File: src/rtl/pipe_out_buffer.sv
// Output buffer for a fixed-latency, no-backpressure hash pipeline: credit-based issue
// control, a FIFO with first-word fall-through, and a valid/ready output. Optional macro: PIPE_OUT_BUF_STATS_EN.
module pipe_out_buffer #(
  parameter int DATA_WIDTH  = 32,
  parameter int NPIPE_DEPTH = 3,
  parameter int FIFO_DEPTH  = 8
) (
  input  logic                          clock,
  input  logic                          reset,
  output logic                          issue_ready,
  input  logic                          issue_valid,
  input  logic                          pipe_valid,
  input  logic [DATA_WIDTH-1:0]         pipe_data,
  output logic                          out_valid,
  input  logic                          out_ready,
  output logic [DATA_WIDTH-1:0]         out_data,
  output logic [$clog2(FIFO_DEPTH):0]   occupancy,
  output logic                          proto_err
`ifdef PIPE_OUT_BUF_STATS_EN
  ,
  output logic [31:0]                   stall_cycles
`endif
);

  localparam int PW = $clog2(FIFO_DEPTH);
  localparam int OW = PW + 1;
  localparam int IW = $clog2(NPIPE_DEPTH + FIFO_DEPTH) + 1;
  localparam int SW = IW + 1;

  logic [DATA_WIDTH-1:0] mem_q [FIFO_DEPTH];
  logic [PW-1:0]         wr_ptr_q, wr_ptr_d;
  logic [PW-1:0]         rd_ptr_q, rd_ptr_d;
  logic [OW-1:0]         occ_q, occ_d;
  logic [IW-1:0]         inflight_q, inflight_d;
  logic                  out_valid_q, out_valid_d;
  logic                  proto_err_q, proto_err_d;

  logic [SW-1:0]         credit_sum;
  logic                  credit;
  logic                  full;
  logic                  arrival_ok;
  logic                  push;
  logic                  pop;

  // NOTE: every signal assigned in an always_comb gets a default first, so no path can infer a latch.
  always_comb begin
    credit_sum  = SW'(occ_q) + SW'(inflight_q);
    credit      = credit_sum < SW'(FIFO_DEPTH);
    full        = (occ_q == OW'(FIFO_DEPTH));
    pop         = out_valid_q && out_ready;
    arrival_ok  = pipe_valid && (inflight_q != '0);
    // A push into a full FIFO only survives if a pop frees the slot in the same cycle.
    push        = arrival_ok && (!full || pop);

    wr_ptr_d    = wr_ptr_q;
    rd_ptr_d    = rd_ptr_q;
    occ_d       = occ_q;
    inflight_d  = inflight_q;
    proto_err_d = proto_err_q;

    if (push) wr_ptr_d = wr_ptr_q + PW'(1);
    if (pop)  rd_ptr_d = rd_ptr_q + PW'(1);

    case ({push, pop})
      2'b10:   occ_d = occ_q + OW'(1);
      2'b01:   occ_d = occ_q - OW'(1);
      default: occ_d = occ_q;
    endcase

    case ({issue_valid, arrival_ok})
      2'b10:   if (inflight_q != '1) inflight_d = inflight_q + IW'(1);
      2'b01:   inflight_d = inflight_q - IW'(1);
      default: inflight_d = inflight_q;
    endcase

    if ((issue_valid && !credit) || (pipe_valid && (inflight_q == '0)))
      proto_err_d = 1'b1;

    out_valid_d = (occ_d != '0);
  end

  // NOTE: sequential state uses non-blocking assignments so every register samples pre-edge values.
  always_ff @(posedge clock) begin
    if (reset) begin
      wr_ptr_q    <= '0;
      rd_ptr_q    <= '0;
      occ_q       <= '0;
      inflight_q  <= '0;
      out_valid_q <= 1'b0;
      proto_err_q <= 1'b0;
    end else begin
      wr_ptr_q    <= wr_ptr_d;
      rd_ptr_q    <= rd_ptr_d;
      occ_q       <= occ_d;
      inflight_q  <= inflight_d;
      out_valid_q <= out_valid_d;
      proto_err_q <= proto_err_d;
    end
  end

  // NOTE: storage is not reset; its contents are only observed when occupancy marks them valid.
  always_ff @(posedge clock) begin
    if (push) mem_q[wr_ptr_q] <= pipe_data;
  end

  assign issue_ready = credit;
  assign out_valid   = out_valid_q;
  assign out_data    = mem_q[rd_ptr_q];
  assign occupancy   = occ_q;
  assign proto_err   = proto_err_q;

`ifdef PIPE_OUT_BUF_STATS_EN
  logic [31:0] stall_q;

  always_ff @(posedge clock) begin
    if (reset) begin
      stall_q <= '0;
    end else if (out_valid_q && !out_ready && (stall_q != '1)) begin
      stall_q <= stall_q + 32'd1;
    end
  end

  assign stall_cycles = stall_q;
`endif

endmodule

File: config.mk
export PLATFORM = asap7
export DESIGN_NAME = pipe_out_buffer
export DESIGN_NICKNAME = d
export VERILOG_FILES = /design/src/rtl/pipe_out_buffer.sv
export SDC_FILE = /design/constraint.sdc
export NUM_CORES = 1
export LEC_CHECK = 0
export ABC_AREA = 1
export BUFFER_PORTS_ARGS = -buffer_cell BUFx2_ASAP7_75t_R
export CAP_MARGIN = 20
export CORE_MARGIN = 2
export CORE_UTILIZATION = 56
export CORNER = TC
export CTS_BUF_LIST = BUFx8_ASAP7_75t_R BUFx16f_ASAP7_75t_R
export CTS_CLUSTER_SIZE = 8
export DETAILED_ROUTE_END_ITERATION = 10
export GPL_ROUTABILITY_DRIVEN = 0
export PLACE_DENSITY = 0.79
export SYNTH_ARGS = -nofsm -noshare
export SYNTH_HDL_FRONTEND = slang
export SYNTH_SLANG_ARGS = --single-unit
export TNS_END_PERCENT = 1
File: constraint.sdc
# times in ps, capacitances in fF
create_clock -name clock -period 330 [get_ports clock]
set_input_delay 49.5 -clock clock [delete_from_list [all_inputs] [get_ports clock]]
set_output_delay 49.5 -clock clock [all_outputs]
set_load 1 [all_outputs]
==> results of run 1 <==
area by class of cell:
| type | instances | area share (%) |
|---|---|---|
| sequential | 276 | 36.82 |
| timing repair inverter | 1 | 0.06666 |
| clock buffer | 41 | 3.280 |
| clock inverter | 8 | 0.1733 |
| inverter | 65 | 1.487 |
| tap | 140 | 1.867 |
| multi-input combinational | 1213 | 49.46 |
| timing repair buffer | 136 | 6.840 |
cells in the final DEF, fill, tap and decap left out, drive strengths merged:
cell | netlist | routed
AOI21 | 9 | 9
DFFHQN | 276 | 276
BUF | 159 | 177
AO21 | 579 | 579
OR5 | 1 | 1
NOR3 | 1 | 1
NOR2 | 15 | 15
NAND3 | 5 | 5
AND4 | 2 | 2
AND3 | 8 | 8
INV | 65 | 74
OR3 | 261 | 261
XOR2 | 2 | 2
OA21 | 8 | 8
NAND2 | 308 | 308
OAI21 | 6 | 6
FA | 3 | 3
AO22 | 1 | 1
AND2 | 4 | 4
synthesized netlist by cell type:
library cell | n | area, sq um
AO22x1 | 1 | 0.1312
BUFx2 | 113 | 8.238
DFFHQNx1 | 276 | 80.48
BUFx8 | 2 | 0.3499
NAND2x2 | 3 | 0.4374
FAx1 | 3 | 0.6124
BUFx3 | 5 | 0.4374
NOR2x2 | 1 | 0.1458
OA21x2 | 8 | 0.8165
INVx1 | 59 | 2.581
AOI21x1 | 9 | 1.050
XOR2x2 | 2 | 0.3208
INVx2 | 4 | 0.2333
BUFx12f | 1 | 0.2624
BUFx4f | 4 | 0.4666
AND4x2 | 2 | 0.2333
OR5x2 | 1 | 0.1312
INVx3 | 2 | 0.1458
NAND3x2 | 1 | 0.2916
NAND2x1 | 305 | 26.68
AO21x2 | 1 | 0.1021
AND2x2 | 4 | 0.3499
NOR3x1 | 1 | 0.1604
OAI21x1 | 6 | 0.6998
OR3x1 | 261 | 22.83
AO21x1 | 578 | 50.56
AND3x1 | 8 | 0.6998
NOR2x1 | 14 | 1.225
NAND3x1 | 4 | 0.6415
BUFx6f | 34 | 4.957
logic make-up (layout without fill, tap and decap cells):
logic type	Yosys count	in the layout
AND/OR/NAND/NOR	605	605
AO/OA/AOI/OAI	603	603
flip-flops	276	276
buffers and inverters	224	251
adder cells (fa/ha/maj)	3	3
XOR/XNOR	2	2
registers in the layout, summed over array words and instances, names as in the netlist, named ones only:
signal / flops
rd_ptr_q: 3
inflight_q: 5
mem_q: 256
wr_ptr_q: 3
out_valid: 1
occupancy: 4
proto_err: 1
layer usage:
metal,vias up,routed length (microns)
M4,109,596
M5,0,105
M6,0,0
M7,-,0
M1,5839,-
M3,1106,2406
M2,8311,1633
through the flow:
| stage | hold WS [ps] | area (sq um) | std cells | setup slack [ps] |
|---|---|---|---|---|
| 2_1_floorplan | 51.88 | 206.3 | 1713 | -4.279 |
| 3_3_place_gp | 53.80 | 207.4 | 1818 | 18.24 |
| 3_5_place_dp | 53.98 | 207.4 | 1818 | 12.98 |
| 4_1_cts | 9.425 | 218.4 | 1880 | -44.66 |
| 5_1_grt | 8.559 | 218.7 | 1880 | -57.91 |
| 6_report | 12.06 | 218.7 | 1880 | -48.67 |
worst register-to-register path: stages (launching register included):
cell and delay (ps):
DFFHQNx1 57, INVx2 21, AND4x2 41, AO21x2 31, NOR2x2 19, BUFx24 40, AO21x1 91, NAND2x1 14
worst max-delay path by stage:
stage                               start                    endpoint  slack, ps
2_1_floorplan  inflight_q[2]$_SDFFE_PP0P_  inflight_q[3]$_SDFFE_PP0P_         -4
3_3_place_gp   inflight_q[0]$_SDFFE_PP0P_      mem_q[0][17]$_DFFE_PP_         18
3_5_place_dp   inflight_q[0]$_SDFFE_PP0P_      mem_q[4][14]$_DFFE_PP_         13
4_1_cts                         flip-flop                out_data[10]        -45
5_1_grt                         flip-flop                 out_data[4]        -58
6_report                        flip-flop                out_data[29]        -49
power by group:
group	total [mW]	internal (mW)	switching, mW
sequential	1.74	1.58	0.167
clock	0.772	0.424	0.348
combinational	1.65	0.816	0.836
timing repair:
action                     4_1_cts  5_1_grt
hold buffers                     1        0
gates resized for setup         45       17
cloned                          10        1
hold endpoints to repair         5        0
setup endpoints to repair       33      101
setup buffers                    2        0
pin swaps                        2       80
==> run metrics, run 1 <==
pin count of the biggest net entering global routing 131; WP data arrival 329 ps; Max Root-Sink Buffers 3; fraction of the mapped netlist area in simple logic gates 26.10%; area grow syn2layout 6.029%; clock latency on the worst-skew pair 81 ps; Buffers on Ports 75; layout net count 1773; # rows 70; area of the multi-input gates 108.2 sq um; initial core utilization 57.09%; CTS tree built; Worst R2R Setup Slack 2 ps; Final min period 378.7 ps; worst reg2reg path startpoint occupancy[3]$_SDFF_PP0_; final core utilization 60.54%; Final Worst Setup Slack -48.67 ps; chip height 23.19 microns; post-synth cell types 30; CTS Sinks 276; routed vias 15370; Tot GR Track Use 10.40%; H-tree depth 2; DRT iter0 DRCs 379; share of layout cells above drive strength 1 12.64%; Mapped Area 206.3 sq um; Setup TNS -1412 ps; crit share post-route 114.7%; DIE AREA 537.9 sq um; Pre-Repair DR Iteration Count 4; Clock Pin Slew Worst Setup and Hold Paths 15 ps; main combinational cell family by area after synthesis simple AND/OR/NAND/NOR gates; critical register-to-register path endpoint mem_q[5][18]$_DFFE_PP_; Residual DRC 0; M3 Usage GRT 22.07%; Pins Over Slew Limit 0; vias in the first global route 14100; critical path depth 8; adder-cell share of the synthesized area 0.2969%; depth of the worst register-to-register path 7; Top cell by count, worst path AO21x1; XOR/XNOR Fraction of Synth Area 0.1555%; sequential fraction of the synthesis area 39.02%; Via density 8.173; endpoints failing hold 0; Power, Total 4.167 mW; HP Start reset; total CTS buffers 40; synth warn 1; synthesized flop and latch total 276; hold crit path type in2reg; WL final 4741 microns; violated checks negative setup slack; first-pass GRT wire length 7381 microns; M4 Use GR 2.060%; CP Capture Type primary output; Critical Path RT 281 ps; global route hottest layer M2; Slew HR 39.27%; core region area 361.3 sq um; DP Wirelength 2519 microns; Synth Net Count 1753; syn avg cell area 0.1204 sq um; compound-gate portion of the synthesized area 25.87%; clock tree root buffer cell BUFx8; PD cells 19050 nW/um^2; status complete, but fails checks; Critical Path Slowest Stage Cell DFFHQNx3; WP buf/inv 4; die span in x 23.19 microns; Pleak 199.8 nW; M2 GRT Util 24.23%; Cell Chain, Critical Path BUFx12f, INVx11, BUFx12f, AO21x1, AO21x1, AO21x1, NAND2x1, BUFx2; Clock Skew 5.459 ps; Slew @ Worst Pin 194.3 ps; CP peak stage delay 66 ps; Peak VDD IR 5.525 mV; unrepaired setup endpoints after global routing true; Achievable Freq 2641 MHz; # setup viols final 33; Crit Path Max Fanout 12; gr ovfl total 0; Setup CP Type reg2out; delay-heaviest family, CP buffers and inverters; I/O pin count 76; Worst Hold Depth 3; ANT cells 0; total of max-cap violations 0; Sequential Area 80.54 sq um; Routed Antenna Nets 0; Syn Inst Count 1713; element type at the critical path start flip-flop; WL per Instance 2.522 microns; fillers 1932; Hold EP proto_err$_SDFFE_PP0P_
(Power assumes the default switching activity.)
==> inputs of run 2 (changes only) <==
--- a/config.mk
+++ b/config.mk
@@ -15,6 +15,7 @@
 export CTS_CLUSTER_SIZE = 8
 export DETAILED_ROUTE_END_ITERATION = 10
 export GPL_ROUTABILITY_DRIVEN = 0
+export HOLD_SLACK_MARGIN = 15.0
 export PLACE_DENSITY = 0.79
 export SYNTH_ARGS = -nofsm -noshare
 export SYNTH_HDL_FRONTEND = slang
==> run metrics, run 2 (synthesized netlist as in run 1, its figures left out) <==
CTS Sinks 276 (unchanged); Buffers on Ports 75 (unchanged); most frequent cells in the layout AO21x1 (578), NAND2x1 (305), DFFHQNx1 (273) (unchanged); HP Start out_ready (was reset); unrepaired setup endpoints after global routing true (unchanged); commonest non-fill, non-tap cell in the layout AO21x1 (unchanged); core region area 361.3 sq um (unchanged); gr ovfl total 0 (unchanged); area grow syn2layout 6.135% (was 6.029%); layout net count 1776 (was 1773); pin count of the biggest net entering global routing 131 (unchanged); Pins Over Slew Limit 0 (unchanged); post-route insts no fill 1883 (was 1880); initial core utilization 57.09% (unchanged); Residual DRC 0 (unchanged); total CTS buffers 40 (unchanged); DIE AREA 537.9 sq um (unchanged); status complete, but fails checks (unchanged); DP Wirelength 2519 microns (unchanged); DRT iter0 DRCs 385 (was 379); worst reg2reg path startpoint occupancy[3]$_SDFF_PP0_ (unchanged); WP data arrival 328 ps (was 329 ps); placed cells 1818 (unchanged); CP Capture Type primary output (unchanged); vias in the first global route 14140 (was 14100); WL per Instance 2.518 microns (was 2.522 microns); die span in x 23.19 microns (unchanged); Achievable Freq 2647 MHz (was 2641 MHz); fillers 1934 (was 1932); Via density 8.122 (was 8.173); hold crit path type in2reg (unchanged); Clock Skew 5.577 ps (was 5.459 ps); violated checks negative setup slack (unchanged); M2 WL 1604 microns (was 1633 microns); Crit Path Max Fanout 8 (was 12); clock latency on the worst-skew pair 81 ps (about the same); total of max-cap violations 0 (unchanged); # setup viols final 80 (was 33); Routed Antenna Nets 0 (unchanged); Slew HR 40.90% (was 39.27%); H-tree depth 2 (unchanged); max layer used M5 (unchanged); Final min period 377.8 ps (was 378.7 ps); Max Root-Sink Buffers 3 (unchanged); Pre-Repair DR Iteration Count 5 (was 4); Setup CP Type reg2out (unchanged); share of layout cells above drive strength 1 12.79% (was 12.64%); element type at the critical path start flip-flop (unchanged); WL final 4742 microns (was 4741 microns); ANT cells 0 (unchanged); endpoints failing hold 0 (unchanged); routed vias 15290 (was 15370); M3 wire length 2413 microns (was 2406 microns); Routed M4 length 621 microns (was 596 microns); number of flip-flops in the largest register 256 (unchanged); Final Worst Setup Slack -47.85 ps (was -48.67 ps); Pleak 200.0 nW (was 199.8 nW); Clock Pin Slew Worst Setup and Hold Paths 13 ps (was 15 ps); # rows 70 (unchanged); final core utilization 60.60% (was 60.54%); Slew @ Worst Pin 189.1 ps (was 194.3 ps); Critical Path RT 281 ps (about the same); most flop-heavy register mem_q (unchanged); Peak VDD IR 5.525 mV (about the same); clock tree root buffer cell BUFx8 (unchanged); PD cells 19040 nW/um^2 (was 19050 nW/um^2); crit share post-route 114.5% (was 114.7%); Tot GR Track Use 10.42% (was 10.40%); Setup TNS -1601 ps (was -1412 ps); I/O pin count 76 (unchanged); first-pass GRT wire length 7394 microns (was 7381 microns); Power, Total 4.168 mW (was 4.167 mW); CTS tree built (unchanged); chip height 23.19 microns (unchanged)
run 2: final cells by class:
class | count | area [sq um] | share of cell area [%]
clock buffer | 41 | 7.173 | 3.277
clock inverter | 8 | 0.3791 | 0.1731
inverter | 65 | 3.251 | 1.485
multi-input combinational | 1213 | 108.2 | 49.41
sequential | 276 | 80.54 | 36.79
tap | 140 | 4.082 | 1.865
timing repair buffer | 139 | 15.18 | 6.933
timing repair inverter | 1 | 0.1458 | 0.06660
run 2: final timing paths:
check                            to  slack (ps)  cells past startpoint
max                    out_data[16]         -48                      8
min                       flip-flop          19                      4
max reg2reg   mem_q[1][8]$_DFFE_PP_          -7                      7
min reg2reg  mem_q[4][28]$_DFFE_PP_          63                      2
run 2: where the power goes:
group / internal (mW) / switching (mW) / total (mW)
clock network: 0.424 / 0.347 / 0.771
registers: 1.58 / 0.168 / 1.74
logic: 0.817 / 0.837 / 1.65
total: 2.82 / 1.35 / 4.17
run 2: per-stage QoR:
stage / worst slack, ps / area (sq um) / hold slack [ps]
global placement: 18.24 / 207.4 / 53.80
finish: -47.85 / 218.9 / 18.68
global route: -57.91 / 218.9 / 17.56
CTS: -44.66 / 218.6 / 16.75
floorplan: -4.279 / 206.3 / 51.88
detailed placement: 12.98 / 207.4 / 53.98
run 2: layer usage:
| metal | GRT usage [%] | up-vias |
|---|---|---|
| M6 | 0 | 0 |
| M7 | 0 | - |
| M4 | 2.060 | 103 |
| M5 | 1.818 | 0 |
| M1 | - | 5845 |
| M2 | 24.24 | 8221 |
| M3 | 22.13 | 1125 |
run 2: critical path: stages, from the launching register on:
cell	delay (ps)
DFFHQNx3	66
BUFx12f	28
INVx11	13
BUFx16f	25
AO21x1	23
AO21x1	22
AO21x1	24
NAND2x1	16
BUFx3	21
run 2: timing repair:
item,CTS,global route
endpoints found under the setup margin,33,101
setup buffers,2,0
pin swaps,2,80
cloned,10,1
endpoints found under the hold margin,8,0
hold buffers,4,0
gates resized for setup,45,17
==> inputs of run 3 (changes only) <==
--- a/config.mk
+++ b/config.mk
@@ -9,14 +9,14 @@
 export BUFFER_PORTS_ARGS = -buffer_cell BUFx2_ASAP7_75t_R
 export CAP_MARGIN = 20
 export CORE_MARGIN = 2
-export CORE_UTILIZATION = 56
+export CORE_UTILIZATION = 67
 export CORNER = TC
 export CTS_BUF_LIST = BUFx8_ASAP7_75t_R BUFx16f_ASAP7_75t_R
 export CTS_CLUSTER_SIZE = 8
 export DETAILED_ROUTE_END_ITERATION = 10
 export GPL_ROUTABILITY_DRIVEN = 0
 export HOLD_SLACK_MARGIN = 15.0
-export PLACE_DENSITY = 0.79
+export PLACE_DENSITY = 0.88
 export SYNTH_ARGS = -nofsm -noshare
 export SYNTH_HDL_FRONTEND = slang
 export SYNTH_SLANG_ARGS = --single-unit
==> constraint.sdc (replaced) <==
# times in ps, capacitances in fF
create_clock -name clock -period 475 [get_ports clock]
set_input_delay 71.25 -clock clock [delete_from_list [all_inputs] [get_ports clock]]
set_output_delay 71.25 -clock clock [all_outputs]
set_load 1 [all_outputs]
==> run metrics, run 3 (synthesized netlist as in run 1, its figures left out) <==
Via density 8.185 (was 8.122); Pre-Repair DR Iteration Count 4 (was 5); pin count of the biggest net entering global routing 131 (unchanged); violated checks max-slew violations (was negative setup slack); Residual DRC 0 (unchanged); hold crit path type in2reg (unchanged); total CTS buffers 40 (unchanged); M2 WL 1420 microns (was 1604 microns); share of layout cells above drive strength 1 10.35% (was 12.79%); gr ovfl total 0 (unchanged); endpoints failing hold 0 (unchanged); layout net count 1732 (was 1776); DP Wirelength 2259 microns (was 2519 microns); routed vias 14970 (was 15290); CP Capture Type primary output (unchanged); H-tree depth 2 (unchanged); ANT cells 0 (unchanged); I/O pin count 76 (unchanged); Routed M4 length 627 microns (was 621 microns); Cell Chain, Critical Path BUFx6f, AO21x1, AO21x1, AO21x1, NAND2x1, BUFx2 (was BUFx12f, INVx11, BUFx16f, AO21x1, AO21x1, AO21x1, NAND2x1, BUFx3); Critical Path Slowest Stage Cell DFFHQNx3 (unchanged); commonest non-fill, non-tap cell in the layout AO21x1 (unchanged); Max Root-Sink Buffers 3 (unchanged); WL per Instance 2.361 microns (was 2.518 microns); CP peak stage delay 74 ps (was 66 ps); Clock Pin Slew Worst Setup and Hold Paths 15 ps (was 13 ps); Final Worst Setup Slack 9.531 ps (was -47.85 ps); Peak VDD IR 5.118 mV (was 5.525 mV); CTS Hold Bufs 0 (was 4); Top cell by count, worst path AO21x1 (unchanged); core region area 301.4 sq um (was 361.3 sq um); vias in the first global route 13970 (was 14140); PD cells 13310 nW/um^2 (was 19040 nW/um^2); pre-CTS worst setup slack 91.05 ps (was 12.98 ps); M3 wire length 2176 microns (was 2413 microns); die span in x 21.55 microns (was 23.19 microns); Pleak 182.8 nW (was 200.0 nW); unrepaired setup endpoints after global routing false (was true); Slew HR -8.004% (was 40.90%); Critical Path RT 404 ps (was 281 ps); Crit Path Max Fanout 128 (was 8); CTS Sinks 276 (unchanged); Slew @ Worst Pin 345.6 ps (was 189.1 ps); # rows 64 (was 70); DIE AREA 464.2 sq um (was 537.9 sq um); number of flip-flops in the largest register 256 (unchanged); Setup TNS 0 ps (was -1601 ps); chip height 21.55 microns (was 23.19 microns); Buffers on Ports 75 (unchanged); initial core utilization 68.44% (was 57.09%); status complete, but fails checks (unchanged); placed cells 1778 (was 1818); element type at the critical path start flip-flop (unchanged); Tot GR Track Use 11.03% (was 10.42%); WL final 4319 microns (was 4742 microns); Pins Over Slew Limit 42 (was 0); DRT iter0 DRCs 455 (was 385); Achievable Freq 2148 MHz; total of max-cap violations 0 (unchanged); most frequent cells in the layout AO21x1 (578), NAND2x1 (305), DFFHQNx1 (274) (was AO21x1 (578), NAND2x1 (305), DFFHQNx1 (273)); first-pass GRT wire length 6870 microns (was 7394 microns); post-route insts no fill 1829 (was 1883); area grow syn2layout 2.269% (was 6.135%); post-CTS setup buffers 0 (was 2); Setup CP Type reg2out (unchanged); # setup viols final 0 (was 80); fillers 1597 (was 1934); Final min period 465.5 ps; clock latency on the worst-skew pair 82 ps (was 81 ps); CTS tree built (unchanged); most flop-heavy register mem_q (unchanged); WP data arrival 394 ps (was 328 ps); clock tree root buffer cell BUFx8 (unchanged); Clock Skew 5.866 ps (was 5.577 ps); crit share post-route 97.99%; Routed Antenna Nets 0 (unchanged); # resized after CTS 0 (was 45)
[run 3: worst paths after layout]
| kind | start | endpoint | slack (ps) | depth (start not counted) |
|---|---|---|---|---|
| hold / removal | reset | out_valid$_SDFF_PP0_ | 19 | 2 |
| hold reg to reg | proto_err$_SDFFE_PP0P_ | proto_err$_SDFFE_PP0P_ | 55 | 1 |
| setup / recovery | flip-flop | out_data[19] | 10 | 6 |
| setup reg to reg | inflight_q[2]$_SDFFE_PP0P_ | mem_q[5][17]$_DFFE_PP_ | 34 | 7 |
[run 3: critical path: cells and delay by family, from the launching register on]
kind	cells	cell delay, ps
buffers and inverters	2	80
flip-flops	1	74
AO/OA/AOI/OAI	3	92
AND/OR/NAND/NOR	1	14
[run 3: per-stage QoR]
| stage | utilization [%] | area (sq um) | total power [mW] | hold slack (ps) |
|---|---|---|---|---|
| 5_1_grt | 69.99 | 211.0 | 2.893 | 16.81 |
| 3_5_place_dp | 67.44 | 203.3 | 2.286 | 53.67 |
| 4_1_cts | 69.99 | 211.0 | 2.805 | 16.16 |
| 2_1_floorplan | - | 206.3 | 2.183 | 51.88 |
| 6_report | 69.99 | 211.0 | 2.807 | 19.32 |
| 3_3_place_gp | 67.44 | 203.3 | 2.270 | 53.77 |
[run 3: metal layers]
metal	track usage (%)	vias to the layer above	share of wire (%)
M4	2.600	113	15
M6	0	0	0
M2	25.58	7930	33
M1	-	5759	-
M5	1.862	0	2.2
M3	23.22	1169	50
M7	0	-	0
[run 3: layout make-up]
cell class / instances / area, sq um / share of cell area [%]
Clock buffer: 41 / 7.173 / 3.400
Clock inverter: 10 / 0.5249 / 0.2488
Inverter: 65 / 3.047 / 1.444
Multi-Input combinational cell: 1213 / 108.1 / 51.25
Sequential cell: 276 / 80.53 / 38.17
Tap cell: 128 / 3.732 / 1.769
Timing Repair Buffer: 96 / 7.829 / 3.711
[run 3: report_power, final]
part	total, mW	internal (mW)	switching (mW)
Sequential	1.22	1.09	0.127
Combinational	1.05	0.501	0.546
Clock	0.538	0.296	0.242
